`config.mk`:
```
export PLATFORM = asap7
export DESIGN_NAME = protocol_rx_parser
export DESIGN_NICKNAME = d
export VERILOG_FILES = /design/src/rtl/protocol_rx_parser.sv
export SDC_FILE = /design/constraint.sdc
export NUM_CORES = 1
export LEC_CHECK = 0
export BUFFER_PORTS_ARGS = -buffer_cell BUFx4_ASAP7_75t_R
export CORE_MARGIN = 3
export CORE_UTILIZATION = 65
export CORNER = TC
export CTS_BUF_LIST = BUFx2_ASAP7_75t_R
export DETAILED_ROUTE_END_ITERATION = 8
export PLACE_DENSITY_LB_ADDON = 0.05
export SYNTH_ARGS = -nofsm -noshare
export SYNTH_HDL_FRONTEND = slang
export SYNTH_SLANG_ARGS = --single-unit
```
`constraint.sdc`:
```
# times in ps, capacitances in fF
create_clock -name clk -period 930 [get_ports clk]
set_input_delay 93 -clock clk [delete_from_list [all_inputs] [get_ports clk]]
set_output_delay 93 -clock clk [all_outputs]
set_load 1 [all_outputs]
```
`src/rtl/protocol_rx_parser.sv`:
```
// protocol_rx_parser: receive-side message parser for the radiation-sensor link.
// Checks the 4-byte magic, captures the command byte and argument bytes, and
// issues a one-cycle msg_valid with decoded fields, error flag and reply length.
// Optional build macro: PROTOCOL_RX_PARSER_STATS_EN adds the stat_rx_ok and
// stat_rx_dropped saturating message counters.
module protocol_rx_parser #(
    parameter logic [31:0] MAGIC       = 32'hF100BA00,
    parameter int          RX_BUFF_LEN = 15
) (
    input  logic        clk,
    input  logic        rst,
    input  logic        rx_soc,
    input  logic [7:0]  rx_data,
    input  logic        rx_data_valid,
    input  logic        rx_eoc,
    input  logic        rx_error,
    output logic        msg_valid,
    output logic [7:0]  cmd,
    output logic        cmd_error,
    output logic [3:0]  reply_len,
    output logic [15:0] sync,
    output logic [7:0]  sig_mask,
    output logic [7:0]  sig_value,
    output logic [31:0] timing1,
    output logic [31:0] timing2,
    output logic        busy
`ifdef PROTOCOL_RX_PARSER_STATS_EN
    ,
    output logic [7:0]  stat_rx_ok,
    output logic [7:0]  stat_rx_dropped
`endif
);

    // Argument bytes are those after magic (4) and cmd (1).
    localparam int ARG_LEN = RX_BUFF_LEN - 5;
    localparam int ARG_W   = ARG_LEN * 8;

    localparam logic [7:0] CMD_IDENTIFY   = 8'h00;
    localparam logic [7:0] CMD_SET_SIGNAL = 8'h01;
    localparam logic [7:0] CMD_AUTO_READ  = 8'h02;
    localparam logic [7:0] CMD_GET_RESULT = 8'h03;
    localparam logic [7:0] CMD_ABORT      = 8'h04;

    typedef enum logic [1:0] {
        ST_IDLE    = 2'd0,
        ST_RECV    = 2'd1,
        ST_DECODE  = 2'd2,
        ST_DISCARD = 2'd3
    } state_t;

    state_t            state_q, state_d;
    logic [4:0]        cnt_q, cnt_d;
    logic [7:0]        cmd_byte_q, cmd_byte_d;
    // Argument buffer, byte 5 of the message in the most significant position.
    logic [ARG_W-1:0]  args_q, args_d;
    logic              restart_s;
    logic              magic_bad_s;

    logic              msg_valid_q;
    logic [7:0]        cmd_q;
    logic              cmd_error_q;
    logic [3:0]        reply_len_q;
    logic [15:0]       sync_q;
    logic [7:0]        sig_mask_q;
    logic [7:0]        sig_value_q;
    logic [31:0]       timing1_q;
    logic [31:0]       timing2_q;
    logic              busy_q;

    logic              msg_fire_s;
    logic              known_s;
    logic [4:0]        req_len_s;
    logic [3:0]        dec_reply_s;
    logic              dec_err_s;
    logic [15:0]       dec_sync_s;
    logic [7:0]        dec_mask_s;
    logic [7:0]        dec_value_s;
    logic [31:0]       dec_t1_s;
    logic [31:0]       dec_t2_s;

    // Expected magic byte for a given position, MSB first.
    function automatic logic [7:0] magic_byte(input logic [1:0] idx);
        logic [7:0] b;
        case (idx)
            2'd0:    b = MAGIC[31:24];
            2'd1:    b = MAGIC[23:16];
            2'd2:    b = MAGIC[15:8];
            2'd3:    b = MAGIC[7:0];
            default: b = 8'h00;
        endcase
        return b;
    endfunction

    // Byte counter, magic check and storage of cmd/argument bytes.
    always_comb begin
        cnt_d       = cnt_q;
        cmd_byte_d  = cmd_byte_q;
        args_d      = args_q;
        magic_bad_s = 1'b0;
        restart_s   = rx_soc && (state_q != ST_DECODE);
        if (restart_s) begin
            cnt_d      = 5'd0;
            cmd_byte_d = 8'h00;
            args_d     = '0;
        end else if ((state_q == ST_RECV) && rx_data_valid) begin
            cnt_d = (cnt_q == 5'd31) ? cnt_q : (cnt_q + 5'd1);
            if (cnt_q < 5'd4) begin
                magic_bad_s = (rx_data != magic_byte(cnt_q[1:0]));
            end else if (cnt_q == 5'd4) begin
                cmd_byte_d = rx_data;
            end else begin
                for (int i = 0; i < ARG_LEN; i++) begin
                    if (int'(cnt_q) == i + 5) begin
                        args_d[8*(ARG_LEN-1-i) +: 8] = rx_data;
                    end else begin
                        args_d[8*(ARG_LEN-1-i) +: 8] = args_d[8*(ARG_LEN-1-i) +: 8];
                    end
                end
            end
        end else begin
            cnt_d = cnt_q;
        end
    end

    // FSM state register.
    always_ff @(posedge clk or posedge rst) begin
        if (rst) begin
            state_q <= ST_IDLE;
        end else begin
            state_q <= state_d;
        end
    end

    // FSM next state; same-cycle byte is already folded into cnt_d.
    always_comb begin
        state_d = state_q;
        case (state_q)
            ST_IDLE: begin
                if (rx_soc) state_d = ST_RECV;
                else        state_d = ST_IDLE;
            end
            ST_RECV: begin
                if (rx_soc)                    state_d = ST_RECV;
                else if (rx_error)             state_d = ST_DISCARD;
                else if (magic_bad_s)          state_d = ST_DISCARD;
                else if (rx_eoc && cnt_d < 5'd5) state_d = ST_DISCARD;
                else if (rx_eoc)               state_d = ST_DECODE;
                else                           state_d = ST_RECV;
            end
            ST_DECODE: begin
                state_d = ST_IDLE;
            end
            ST_DISCARD: begin
                if (rx_soc)      state_d = ST_RECV;
                else if (rx_eoc) state_d = ST_IDLE;
                else             state_d = ST_DISCARD;
            end
            default: begin
                state_d = ST_IDLE;
            end
        endcase
    end

    // FSM outputs: decode of the completed message, captured on entry to DECODE.
    always_comb begin
        msg_fire_s  = (state_q == ST_RECV) && (state_d == ST_DECODE);
        known_s     = 1'b1;
        req_len_s   = 5'd7;
        dec_reply_s = 4'd6;
        dec_sync_s  = 16'h0000;
        dec_mask_s  = 8'h00;
        dec_value_s = 8'h00;
        dec_t1_s    = 32'h0000_0000;
        dec_t2_s    = 32'h0000_0000;
        case (cmd_byte_d)
            CMD_IDENTIFY: begin
                req_len_s   = 5'd7;
                dec_reply_s = 4'd10;
            end
            CMD_SET_SIGNAL: begin
                req_len_s   = 5'd11;
                dec_sync_s  = args_d[ARG_W-1  -: 16];
                dec_mask_s  = args_d[ARG_W-17 -: 8];
                dec_value_s = args_d[ARG_W-25 -: 8];
            end
            CMD_AUTO_READ: begin
                req_len_s  = 5'd17;
                dec_sync_s = args_d[ARG_W-1  -: 16];
                dec_t1_s   = args_d[ARG_W-17 -: 32];
                dec_t2_s   = args_d[ARG_W-49 -: 32];
            end
            CMD_GET_RESULT: begin
                req_len_s   = 5'd7;
                dec_reply_s = 4'd8;
            end
            CMD_ABORT: begin
                req_len_s = 5'd7;
            end
            default: begin
                known_s     = 1'b0;
                dec_reply_s = 4'd6;
            end
        endcase
        dec_err_s = !known_s || (cnt_d != req_len_s);
    end

    // Receive datapath registers.
    always_ff @(posedge clk or posedge rst) begin
        if (rst) begin
            cnt_q      <= 5'd0;
            cmd_byte_q <= 8'h00;
            args_q     <= '0;
        end else begin
            cnt_q      <= cnt_d;
            cmd_byte_q <= cmd_byte_d;
            args_q     <= args_d;
        end
    end

    // Registered outputs; decoded fields change only with msg_valid.
    always_ff @(posedge clk or posedge rst) begin
        if (rst) begin
            msg_valid_q <= 1'b0;
            cmd_q       <= 8'h00;
            cmd_error_q <= 1'b0;
            reply_len_q <= 4'd0;
            sync_q      <= 16'h0000;
            sig_mask_q  <= 8'h00;
            sig_value_q <= 8'h00;
            timing1_q   <= 32'h0000_0000;
            timing2_q   <= 32'h0000_0000;
            busy_q      <= 1'b0;
        end else begin
            msg_valid_q <= msg_fire_s;
            busy_q      <= (state_d == ST_RECV) || (state_d == ST_DISCARD);
            if (msg_fire_s) begin
                cmd_q       <= cmd_byte_d;
                cmd_error_q <= dec_err_s;
                reply_len_q <= dec_reply_s;
                sync_q      <= dec_sync_s;
                sig_mask_q  <= dec_mask_s;
                sig_value_q <= dec_value_s;
                timing1_q   <= dec_t1_s;
                timing2_q   <= dec_t2_s;
            end
        end
    end

    assign msg_valid = msg_valid_q;
    assign cmd       = cmd_q;
    assign cmd_error = cmd_error_q;
    assign reply_len = reply_len_q;
    assign sync      = sync_q;
    assign sig_mask  = sig_mask_q;
    assign sig_value = sig_value_q;
    assign timing1   = timing1_q;
    assign timing2   = timing2_q;
    assign busy      = busy_q;

`ifdef PROTOCOL_RX_PARSER_STATS_EN
    logic [7:0] stat_ok_q;
    logic [7:0] stat_drop_q;
    logic       drop_event_s;

    assign drop_event_s = ((state_d == ST_DISCARD) && (state_q != ST_DISCARD)) ||
                          ((state_q == ST_RECV) && rx_soc);

    // Saturating good-message and dropped-message counters.
    always_ff @(posedge clk or posedge rst) begin
        if (rst) begin
            stat_ok_q   <= 8'h00;
            stat_drop_q <= 8'h00;
        end else begin
            if (msg_fire_s && (stat_ok_q != 8'hFF)) begin
                stat_ok_q <= stat_ok_q + 8'h01;
            end
            if (drop_event_s && (stat_drop_q != 8'hFF)) begin
                stat_drop_q <= stat_drop_q + 8'h01;
            end
        end
    end

    assign stat_rx_ok      = stat_ok_q;
    assign stat_rx_dropped = stat_drop_q;
`endif

endmodule

```
# --- Yosys cells after proc, flatten, opt, wreduce, memory -nomap -nowiden ---
# Index checks and enable logic that the tools add are counted.
# W data, S select, Z words.
classes:
  n_eq_ne: 28
  n_mux: 45
  n_addsub: 1
  reduce_logical: 13
  n_lt_le_gt_ge: 2
ops:
  columns: ["op", "count"]
  rows:
  - ["$mux W80", 4]
  - ["$mux W8", 19]
  - ["$mux W32", 2]
  - ["$eq A5 B5 Y1 const B", 8]
  - ["$pmux W8 S3", 1]
  - ["$eq A8 B2 Y1 const B", 2]
  - ["$mux W16", 1]
  - ["$eq A5 B4 Y1 const B", 3]
  - ["$mux W5", 3]
  - ["$mux W2", 7]
  - ["$eq A2 B2 Y1 const B", 6]
  - ["$lt A5 B3 Y1 const B", 2]
  - ["$pmux W5 S2", 1]
  - ["$eq A8 B1 Y1 const B", 1]
  - ["$eq A8 B3 Y1 const B", 1]
  - ["$logic_not A8 Y1", 1]
  - ["$ne A8 B8 Y1", 1]
  - ["$pmux W2 S4", 1]
  - ["$pmux W4 S2", 1]
  - ["$eq A2 B1 Y1 const B", 3]
  - ["$add A5 B1 Y5 const B", 1]
  - ["$eq A5 B3 Y1 const B", 1]
  - ["$mux W1", 5]
  - ["$ne A5 B5 Y1", 1]
  - ["other kinds (7)", 13]
totals:
  word_cells: 103
  reg_bits: 206

# --- Longest topological paths before layout ---
# Gate-level depths: netlist of the first run.
logic_depth:
  depth_word: 16
  ltp_mapped: 12

# --- Worst setup path before layout of the first run ---
# OpenSTA, ideal clock, no wires.
synth_timing:
  path_type: "input-to-reg"
  start: "in rx_data_valid"
  end: "reg timing1_q[0] (netlist: timing1[0])"
  setup_time_ps: 8.4
  n_path_buf: 2
  path_stages: 10
  slack_ps: 541.8
  t_arrival_ps: 379.8
  path_cell_list: "INVx1 -> OR5x1 -> BUFx3 -> OA211x2 -> OR3x2 -> AND4x2 -> AND3x2 -> AND2x6 -> BUFx12f -> AO22x2"
synth_via:
  elab_chain_cells: 12
  elab_cells_between_ends: 20
  cone_classes: "order compare: 1; eq/ne: 2; mux: 14; reduce/logical: 3"
synth_rtl:
  columns: ["item", "line_no", "source"]
  rows:
  - ["start, declared", "14", "input logic rx_data_valid,"]
  - ["$logic_and A1 B1 Y1 (*)", "105", "end else if ((state_q == ST_RECV) && rx_data_valid) begin"]
  - ["$mux W5", "105", null]
  - ["$mux W5", "101", "if (restart_s) begin"]
  - ["$lt A5 B3 Y1", "146", "else if (rx_eoc && cnt_d < 5'd5) state_d = ST_DISCARD;"]
  - ["$logic_and A1 B1 Y1", "146", null]
  - ["$mux W2", "146", null]
  - ["$mux W2", "145", "else if (magic_bad_s) state_d = ST_DISCARD;"]
  - ["$mux W2", "144", "else if (rx_error) state_d = ST_DISCARD;"]
  - ["$mux W2", "143", "if (rx_soc) state_d = ST_RECV;"]
  - ["$pmux W2 S4", "137", "case (state_q)"]
  - ["$eq A2 B2 Y1", "166", "msg_fire_s = (state_q == ST_RECV) && (state_d == ST_DECODE);"]
  - ["$logic_and A1 B1 Y1", "166", null]
  - ["end signal, assigned", "243", "timing1_q <= dec_t1_s;"]
  - ["end, declared", "66", "logic [31:0] timing1_q;"]
# Every way passes the cells marked *; elsewhere a longest branch is shown, timed or not.
# A chain may end at the register's enable or synchronous reset.

# --- Worst setup path in the final report of the first run ---
layout_timing:
  start: "reg cnt_q[0]"
  end: "reg sync_q[1] (netlist: sync[1])"
layout_via:
  elab_chain_cells: 16
  elab_cells_between_ends: 43
  cone_classes: "add/sub: 1; order compare: 2; eq/ne: 10; mux: 25; reduce/logical: 5"
layout_rtl:
  columns: ["item", "line_no", "source"]
  rows:
  - ["start, declared", "52", "logic [4:0] cnt_q, cnt_d;"]
  - ["start signal, assigned", "214", "cnt_q <= cnt_d;"]
  - ["parallel branches: the longest is 16 deep, another holds $add A5 B1 Y5", null, null]
  - ["end signal, assigned", "240", "sync_q <= dec_sync_s;"]
  - ["end, declared", "63", "logic [15:0] sync_q;"]
# Several ways; the timed one is not identified. The select of a mux whose other input is x is not followed.

==> metrics.yaml, run 1 <==
status: "finished, final reports clean"
diodes: 0
critPathRequiredTime_ps: 1010
core_um2: 216
hold_violations: 0
postCtsSetupRepairBufs: 0
tns_ps: 0
yosysWarnings: 1
grt_pass1_wl_um: 4520
reg2reg_slack_ps: 241
vias: 9253
clockRootBuffer: "BUFx2"
path_class: "reg2reg"
track_usage_pct: 7.92
path_max_fanout: 74
wl_per_cell_um: 2.32
reg2reg_from: "cnt_q[0]$_DFF_PP0_"
cts.path.max_buffers: 3
finalNetCount: 1154
first_pass_iters: 4
grt-ovfl-total: 0
reg2reg_to: "sync[1]$_DFFE_PP0P_"
drive_gt1_share_pct: 32.7
fmaxAchievable_mhz: 1450
rr_worst_depth: 8
total_power_uw: 342
hpwl_um: 1960
area_delta_synth_final_pct: 11.4
drv_cap: 0
holdBufCountCts: 0
clock_skew_ps: 12.3
cts.sinks: 204
hold_class: "in2async"
ctsResizeCount: 0
first_iter_violations: 316
wl_m2_um: 973
setup_viol: 0
startpoint_type: "flop"
fin_crit_ps: 689
dieArea_um2: 435
final_cell_mix: "DFFASRHQNx1 (204), TIEHIx1 (204), INVx1 (145)"
netlist_area_um2: 143
port_buffers: 123
core.rowCount: 54
grt_pass1_vias: 8055
avgSynthCellArea_um2: 0.155
worst_pin_slew_ps: 283
drc_errors: 0
synth.distinct_cells: 41
synthFlopType: "DFFASRHQNx1"
cp-end-kind: "flop"
max_slew_margin_pct: 11.5
die_y_um: 20.8
wl_m3_um: 1400
cts_max_level: 2
rsz0062_at_grt: "no"
power.density_nw_per_um2: 2140
maxSlewViolCount: 0
ioPinCount: 125
syn-instance-count: 927
die_width_um: 20.8
vdd_drop_max_v: 0.000828
wl_m4_um: 452
path_clk_slew_ps: 27
via_per_inst: 7.30
start_util_pct: 66.4
hold_ws_ps: 18.9
worstSkewPairLatency_ps: 96
leakagePower_nw: 122
grt_max_degree: 128
cts_buffers: 37
place_congestion: 0.545
ant_nets: 0
yosysSeqAreaShare_pct: 54.0
wl_um: 2940
timing.final.crit_share_pct: 74.1
cts_tree: "done"
ys_ff_latch: 204
async_reset_ff_share_pct: 100
crit_arrival_ps: 770
==> flip-flops by register name, summed over array words and instances (netlist names) <==
signal,flops
cmd,8
cmd_error,1
sig_value,8
args_q,80
msg_valid,1
busy,1
timing1,32
cnt_q,5
reply_len,3
timing2,32
sig_mask,8
state_q,1
sync,16
cmd_byte_q,8
==> where the power goes <==
group | switching, mW | internal (mW)
logic | 0.0246 | 0.0114
registers | 0.00362 | 0.152
clock network | 0.0909 | 0.0593
total | 0.119 | 0.223
==> cell usage after synthesis (7+ instances only) <==
| cell type | n | share of area [%] |
|---|---|---|
| OAI22x1 | 17 | 1.7 |
| OA211x2 | 90 | 7.3 |
| AO22x2 | 60 | 6.1 |
| BUFx6f | 7 | 0.71 |
| NOR2x1 | 9 | 0.55 |
| DFFASRHQNx1 | 204 | 54 |
| AOI21x1 | 8 | 0.65 |
| BUFx2 | 133 | 6.8 |
| INVx1 | 146 | 4.5 |
| AO21x1 | 38 | 2.3 |
| AND4x1 | 26 | 1.9 |
| OR3x1 | 16 | 0.98 |
| NAND2x1 | 87 | 5.3 |
| AND2x2 | 14 | 0.85 |
==> worst max-delay path, cell delays in order (launching register included) <==
cell,delay [ps]
DFFASRHQNx1,103
OR2x2,41
OR5x1,52
AO221x1,42
NAND2x1,18
OA211x2,103
INVx2,77
BUFx3,64
AO21x1,54
==> layer usage <==
layer  part of all wire (%)  global-route usage (%)
M4                       15                    3.76
M3                       48                    15.3
M5                      3.8                    2.00
M7                        0                       0
M6                        0                       0
M2                       33                    17.8
==> logic make-up after synthesis <==
kind of cell / synth area share [%]
DFF: 54.0
other: 0.0610
xor gates and xnor gates: 0.112
buffers and inverters: 14.0
AOI/OAI and AO/OA: 19.9
and+or+nand+nor: 12.0
==> layout make-up <==
cell class,count,area [um^2]
multi-input cells,413,45.8
fillers,1095,56.0
well taps,108,3.15
clock buffers,55,4.01
flip-flops and latches,204,77.3
clock inverters,4,0.262
repair buffers,127,13.3
tie cells,205,8.97
inverters,152,6.84
==> worst max-delay path by stage <==
stage | cells after the start | slack (ps) | end | from
after global routing | 8 | 241 | sync[1]$_DFFE_PP0P_ | cnt_q[0]$_DFF_PP0_
final | 8 | 241 | sync[1]$_DFFE_PP0P_ | cnt_q[0]$_DFF_PP0_
after CTS | 8 | 298 | timing2[13]$_DFFE_PP0P_ | cnt_q[0]$_DFF_PP0_
after global placement | 9 | 306 | timing2[31]$_DFFE_PP0P_ | rx_data[3]
after floorplan | 1 | 278 | args_q[0]$_DFF_PP0_ | rst
after detailed placement | 9 | 298 | timing2[31]$_DFFE_PP0P_ | rx_data[3]
==> stage by stage <==
stage          util (%)  instance area, um^2  setup WS [ps]  instances
6_report           74.0                  160            241       1268
2_1_floorplan         -                  152            278       1130
4_1_cts            73.8                  159            298       1267
3_3_place_gp       71.8                  155            306       1208
5_1_grt            74.0                  160            241       1268
3_5_place_dp       71.8                  155            298       1208
No activity file was read; power rests on OpenSTA's default activity.
==> run 2: changes to the inputs <==
--- a/config.mk
+++ b/config.mk
@@ -7,7 +7,7 @@
 export LEC_CHECK = 0
 export BUFFER_PORTS_ARGS = -buffer_cell BUFx4_ASAP7_75t_R
 export CORE_MARGIN = 3
-export CORE_UTILIZATION = 65
+export CORE_UTILIZATION = 61
 export CORNER = TC
 export CTS_BUF_LIST = BUFx2_ASAP7_75t_R
 export DETAILED_ROUTE_END_ITERATION = 8
==> constraint.sdc (replaced) <==
# times in ps, capacitances in fF
create_clock -name clk -period 690 [get_ports clk]
set_input_delay 69 -clock clk [delete_from_list [all_inputs] [get_ports clk]]
set_output_delay 69 -clock clk [all_outputs]
set_load 1 [all_outputs]
==> run 2 against run 1 <==
Compared with the run above:
- utilization is 3.8 points lower
- critical endpoint is now sig_mask[2]$_DFFE_PP0P_
- setup slack got worse by 85 ps
- global-route usage is 0.11 points lower
- largest power group unchanged
- largest cell class unchanged
==> metrics.yaml, run 2 (same netlist as run 1, synthesis figures left out) <==
maxSlewViolCount: 0  # unchanged
diodes: 0  # unchanged
critPathBufInv: 1  # -1
die_width_um: 21.3  # +2.3%
crit_family: "simple AND/OR/NAND/NOR gates"
core_um2: 227  # +5.2%
timing.final.crit_share_pct: 77.4  # +3.3 points
vdd_drop_max_v: 0.00127  # +53%
path_max_fanout: 22  # -70%
via_per_inst: 7.20  # -1.4%
postLayoutCoreUtil_pct: 70.2  # -3.8 points
first_pass_iters: 4  # unchanged
path_class: "reg2reg"
start_util_pct: 63.1  # -3.3 points
rsz0062_at_grt: "no"
path_clk_slew_ps: 28  # about the same
area_delta_synth_final_pct: 11.2
wl_um: 3020  # +2.8%
hold_violations: 0  # unchanged
place_congestion: 0.562  # +3.2%
drv_cap: 0  # unchanged
dieArea_um2: 455  # +4.6%
cts_buffers: 36  # -2.7%
vias: 9132  # -1.3%
fin_crit_ps: 534  # -155 ps
dpl.cell_count: 1211  # +0.25%
final_cell_mix: "DFFASRHQNx1 (204), TIEHIx1 (204), INVx1 (145)"
largest_reg_flops: 80  # unchanged
crit_slowest_cell: "DFFASRHQNx1"
drive_gt1_share_pct: 32.6  # -0.058 points
first_iter_violations: 290  # -8.2%
cts.path.max_buffers: 3  # unchanged
ioPinCount: 125  # unchanged
cts_max_level: 2  # unchanged
core.rowCount: 55  # +1.9%
power.density_nw_per_um2: 2830  # +32%
die_y_um: 21.3  # +2.3%
clockRootBuffer: "BUFx2"
holdBufCountCts: 1  # +1
clock_skew_ps: 10.9  # -1.39 ps
status: "finished, final reports clean"
fill_cells: 1212  # +11%
port_buffers: 123  # unchanged
grt_max_degree: 149  # +16%
ctsResizeCount: 0  # unchanged
fmaxAchievable_mhz: 1870  # +29%
wl_per_cell_um: 2.38  # +2.7%
grt_pass1_wl_um: 4640  # +2.6%
tns_ps: 0  # unchanged
hpwl_um: 2050  # +4.5%
finalNetCount: 1155  # +0.087%
largest_register: "args_q"
max_slew_margin_pct: 2.94  # -8.6 points
hold_class: "in2async"
drc_errors: 0  # unchanged
cts_tree: "done"
leakagePower_nw: 122  # -0.30%
postCtsSetupRepairBufs: 0  # unchanged
setup_viol: 0  # unchanged
cts.sinks: 204  # unchanged
grt_pass1_vias: 8081  # +0.32%
grt-ovfl-total: 0  # unchanged
critPathRequiredTime_ps: 752  # -258 ps
crit_chain: "INVx1 > AND3x1 > AND4x1 > OR3x2 > AND4x2 > NAND2x2 > OR3x1 > OAI22x1"
startpoint_type: "flop"
cp-end-kind: "flop"
track_usage_pct: 7.81  # -0.11 points
ant_nets: 0  # unchanged
critPathMaxStageDelay_ps: 100  # -3 ps
fin_cells: 1269  # +0.079%
crit_arrival_ps: 596  # -174 ps
worst_pin_slew_ps: 311  # +27.5 ps
worstSkewPairLatency_ps: 93  # -3 ps
run 2: cell count changes in the layout (fill, tap and decap cells not counted), sizes merged:
cell,before,now
BUF,182,177
INV,156,160
run 2: final cells by class:
type / count / area, um^2 / area share [%]
clock buffers: 48 / 3.50 / 2.20
clock inverters: 8 / 0.481 / 0.302
inverters: 152 / 6.84 / 4.29
multi-input cells: 413 / 45.8 / 28.8
flip-flops and latches: 204 / 77.3 / 48.5
well taps: 110 / 3.21 / 2.01
tie cells: 205 / 8.97 / 5.63
repair buffers: 129 / 13.2 / 8.30
run 2: stage by stage:
step	setup slack [ps]	hold slack [ps]	power, mW	instance area, um^2
detailed placement	182	57.0	0.264	155
floorplan	61.6	55.1	0.253	152
global placement	184	56.7	0.264	155
finish	156	14.2	0.451	159
CTS	168	0.0488	0.452	159
global route	150	7.50	0.468	159
run 2: worst register-to-register path: stages (launching register included):
cell and delay (ps):
DFFASRHQNx1 100, INVx1 32, AND3x1 59, AND4x1 44, OR3x2 25, AND4x2 76, NAND2x2 28, OR3x1 92
OAI22x1 47
run 2: path summary, 6_finish.rpt:
path / startpoint / end / slack, ps / cells after the start
min: rst / timing1[1]$_DFFE_PP0P_ / 14 / 3
max: cnt_q[2]$_DFF_PP0_ / sig_mask[2]$_DFFE_PP0P_ / 156 / 8
max in group asynchronous: rst / args_q[17]$_DFF_PP0_ / 479 / 4
min in group clk: rx_eoc / busy$_DFF_PP0_ / 15 / 3
max reg2reg: cnt_q[2]$_DFF_PP0_ / sig_mask[2]$_DFFE_PP0P_ / 156 / 8
min reg2reg: reply_len[3]$_DFFE_PP0P_ / reply_len[3]$_DFFE_PP0P_ / 56 / 1
run 2: per-layer routing:
layer,up-vias,wire length (um),global-route usage [%]
M1,3229,-,-
M2,5068,991,17.2
M3,713,1440,15.3
M4,120,451,3.75
M5,2,133,2.12
M6,0,0,0
M7,-,0,0
run 2: where the power goes:
part	switching [mW]	internal, mW
clock	0.121	0.0715
sequential	0.00480	0.205
combinational	0.0335	0.0149
total	0.160	0.291
==> run 3: changes to the inputs <==
--- a/config.mk
+++ b/config.mk
@@ -5,9 +5,10 @@
 export SDC_FILE = /design/constraint.sdc
 export NUM_CORES = 1
 export LEC_CHECK = 0
+export ABC_AREA = 1
 export BUFFER_PORTS_ARGS = -buffer_cell BUFx4_ASAP7_75t_R
 export CORE_MARGIN = 3
-export CORE_UTILIZATION = 61
+export CORE_UTILIZATION = 60
 export CORNER = TC
 export CTS_BUF_LIST = BUFx2_ASAP7_75t_R
 export DETAILED_ROUTE_END_ITERATION = 8
==> constraint.sdc (replaced) <==
# times in ps, capacitances in fF
create_clock -name clk -period 500 [get_ports clk]
set_input_delay 50 -clock clk [delete_from_list [all_inputs] [get_ports clk]]
set_output_delay 50 -clock clk [all_outputs]
set_load 1 [all_outputs]
==> run 3 against run 2 <==
Compared with the run above:
- the run now ends with max-slew violations unresolved
- final cell count is 8.4% higher
- cell area increased by 4.6%
- largest cell class unchanged
- wire length did not move
- synthesized area fell by 2.7%
- die area fell by 0.78%
- sequential cell count is the same
- synthesized cell count decreased by 3.1%
- hold slack got worse by 7.3 ps
- via count rose by 2.6%
- clock power rose by 47%
- combinational power grew 140%
==> metrics.yaml, run 3 <==
timing.final.crit_share_pct: 92.5  # +15 points
synth.distinct_cells: 34  # -17%
yosysSeqAreaShare_pct: 55.5  # +1.5 points
yosys-top-cells-area: "DFFASRHQNx1 (55%), AO21x1 (8.8%), AOI21x1 (7.6%)"
synth_common_cells: "DFFASRHQNx1 (204), INVx1 (150), AO21x1 (140), AOI21x1 (91), AND3x1 (69)"
vdd_drop_max_v: 0.00161  # +27%
final_cell_mix: "DFFASRHQNx1 (204), TIEHIx1 (204), INVx1 (149)"
cts.path.max_buffers: 3  # unchanged
die_y_um: 21.2  # -0.39%
avgSynthCellArea_um2: 0.155  # +0.44%
dpl_worst_slack_ps: 52.5  # -129 ps
core.rowCount: 55  # unchanged
setup_viol: 0  # unchanged
crit_arrival_ps: 533  # -63 ps
crit_top_cell: "NAND2x1"
vias: 9369  # +2.6%
tns_ps: 0  # unchanged
cts_buffers: 36  # unchanged
seqPwrFrac_pct: 45.2  # -1.3 points
crit_slowest_cell: "DFFASRHQNx1"
synth_top_area_share_pct: 55.5  # +1.5 points
violations: "max-slew violations"
crit_chain: "NAND3x2 > INVx1 > NAND2x2 > NAND2x1 > NAND2x1 > NAND2x1 > INVx1 > NAND2x2 > NOR2x2 > BUFx6f > AND3x1 > AO21x1"
fmaxAchievable_mhz: 2160  # +15%
wl_per_cell_um: 2.19  # -7.8%
via_per_inst: 6.81  # -5.4%
syn-instance-count: 898  # -3.1%
ant_nets: 0  # unchanged
grt_max_degree: 120  # -19%
grt_pass1_vias: 8567  # +6.0%
place_congestion: 0.562  # about the same
finalNetCount: 1254  # +8.6%
ctsResizeCount: 0  # unchanged
critPathRequiredTime_ps: 570  # -182 ps
drv_cap: 0  # unchanged
fill_cells: 1200  # -0.99%
synth_most_common_cell: "DFFASRHQNx1"
pwr-share-comb_pct: 15.8  # +5.0 points
diodes: 0  # unchanged
worst_pin_slew_ps: 328  # +17.8 ps
drc_errors: 0  # unchanged
clock_skew_ps: 9.86  # -1.04 ps
startpoint_type: "flop"
grt-ovfl-total: 0  # unchanged
async_reset_ff_share_pct: 100  # unchanged
yosysWarnings: 1  # unchanged
switchingPower_uw: 257  # +61%
wl_um: 3020  # unchanged
hold_class: "in2reg"
seq_area_um2: 77.3  # unchanged
p_int_uw: 471  # +62%
path_clk_slew_ps: 24  # -4 ps
yosysTopAreaCell: "DFFASRHQNx1"
cts.sinks: 204  # unchanged
rsz0062_at_grt: "no"
postLayoutCoreUtil_pct: 74.0  # +3.8 points
postCtsSetupRepairBufs: 0  # unchanged
maxSlewViolCount: 42  # +42
swShare_pct: 35.3  # -0.14 points
cp-end-kind: "flop"
total_power_uw: 728  # +61%
netlist_area_um2: 139  # -2.7%
max_slew_margin_pct: -2.61  # -5.5 points
core_um2: 225  # -0.71%
critPathMaxStageDelay_ps: 98  # -2 ps
path_max_fanout: 36  # +64%
fin_cells: 1376  # +8.4%
port_buffers: 123  # unchanged
worstSkewPairLatency_ps: 93  # about the same
grt_pass1_wl_um: 4700  # +1.3%
first_pass_iters: 4  # unchanged
multiInputGateArea_um2: 50.3  # +9.7%
die_width_um: 21.2  # -0.39%
p_clk_share_pct: 39.1  # -3.6 points
setup_slack_ps: 37.4  # -119 ps
hpwl_um: 2140  # +4.2%
dieArea_um2: 451  # -0.78%
hold_violations: 0  # unchanged
largest_register: "args_q"
track_usage_pct: 7.87  # +0.057 points
area_delta_synth_final_pct: 19.6
cts_tree: "done"
clockRootBuffer: "BUFx2"
cts_max_level: 2  # unchanged
power.density_nw_per_um2: 4360  # +54%
synthFlopType: "DFFASRHQNx1"
status: "finished, violations left"
drive_gt1_share_pct: 21.5  # -11 points
first_iter_violations: 306  # +5.5%
path_class: "reg2reg"
ys_ff_latch: 204  # unchanged
ioPinCount: 125  # unchanged
fin_crit_ps: 463  # -71.2 ps
dpl.cell_count: 1304  # +7.7%
start_util_pct: 61.9  # -1.3 points
largest_reg_flops: 80  # unchanged
leakagePower_nw: 126  # +3.6%
-- run 3: cell type report --
| type | instances | area share (%) |
|---|---|---|
| tie | 205 | 5.38 |
| sequential | 204 | 46.4 |
| tap | 110 | 1.92 |
| clock buffer | 53 | 2.32 |
| clock inverter | 11 | 0.402 |
| multi-input combinational | 484 | 30.2 |
| inverter | 156 | 4.22 |
| timing repair buffer | 153 | 9.21 |
-- run 3: path summary, 6_finish.rpt --
| kind | start | cells after the start | end | slack [ps] |
|---|---|---|---|---|
| worst min register to register | reply_len[1]$_DFFE_PP0P_ | 1 | reply_len[1]$_DFFE_PP0P_ | 56 |
| worst max-delay path | cnt_q[0]$_DFF_PP0_ | 12 | timing1[9]$_DFFE_PP0P_ | 37 |
| worst max register to register | cnt_q[0]$_DFF_PP0_ | 12 | timing1[9]$_DFFE_PP0P_ | 37 |
| min in group asynchronous | rst | 5 | args_q[13]$_DFF_PP0_ | 20 |
| worst min-delay path | rx_eoc | 4 | state_q[1]$_DFF_PP0_ | 7 |
| max in group asynchronous | rst | 6 | cmd_byte_q[7]$_DFF_PP0_ | 308 |
-- run 3: worst max-delay path, delay by kind of cell, from the launching register on --
kind / cells / cell delay (ps)
compound gates: 1 / 16
flops: 1 / 98
buf+inv: 3 / 83
simple gates: 8 / 218
-- run 3: per-layer routing --
| layer | wire (um) | track usage [%] |
|---|---|---|
| M7 | 0 | 0 |
| M6 | 0 | 0 |
| M5 | 125 | 2.23 |
| M4 | 437 | 3.78 |
| M3 | 1460 | 15.4 |
| M2 | 994 | 17.2 |
-- run 3: timing repair --
| item | in CTS | in global routing |
|---|---|---|
| setup endpoints to repair | 0 | 0 |
| hold buffers | 7 | 1 |
| endpoints found under the hold margin | 28 | 10 |
-- run 3: power groups by stage --
| stage | logic (mW) | clock network, mW | registers, mW |
|---|---|---|---|
| floorplan | 0.0809 | 0 | 0.336 |
| detailed placement | 0.115 | 0 | 0.338 |
| CTS | 0.116 | 0.286 | 0.328 |
| finish | 0.115 | 0.284 | 0.329 |
| global placement | 0.114 | 0 | 0.338 |
| global route | 0.122 | 0.303 | 0.329 |
-- run 3: cells by family after synthesis --
| family | synth area share [%] |
|---|---|
| AO/OA/AOI/OAI | 23.1 |
| buffers and inverters | 8.41 |
| flip-flops | 55.5 |
| AND/OR/NAND/NOR | 12.8 |
| other | 0.0627 |
| XOR/XNOR | 0.115 |
-- run 3: metrics by stage --
step / instance area, um^2 / hold slack, ps
final: 167 / 6.90
after detailed placement: 162 / 57.3
after global placement: 162 / 57.1
after CTS: 167 / 1.39
after floorplan: 148 / 54.7
after global routing: 167 / 0.875
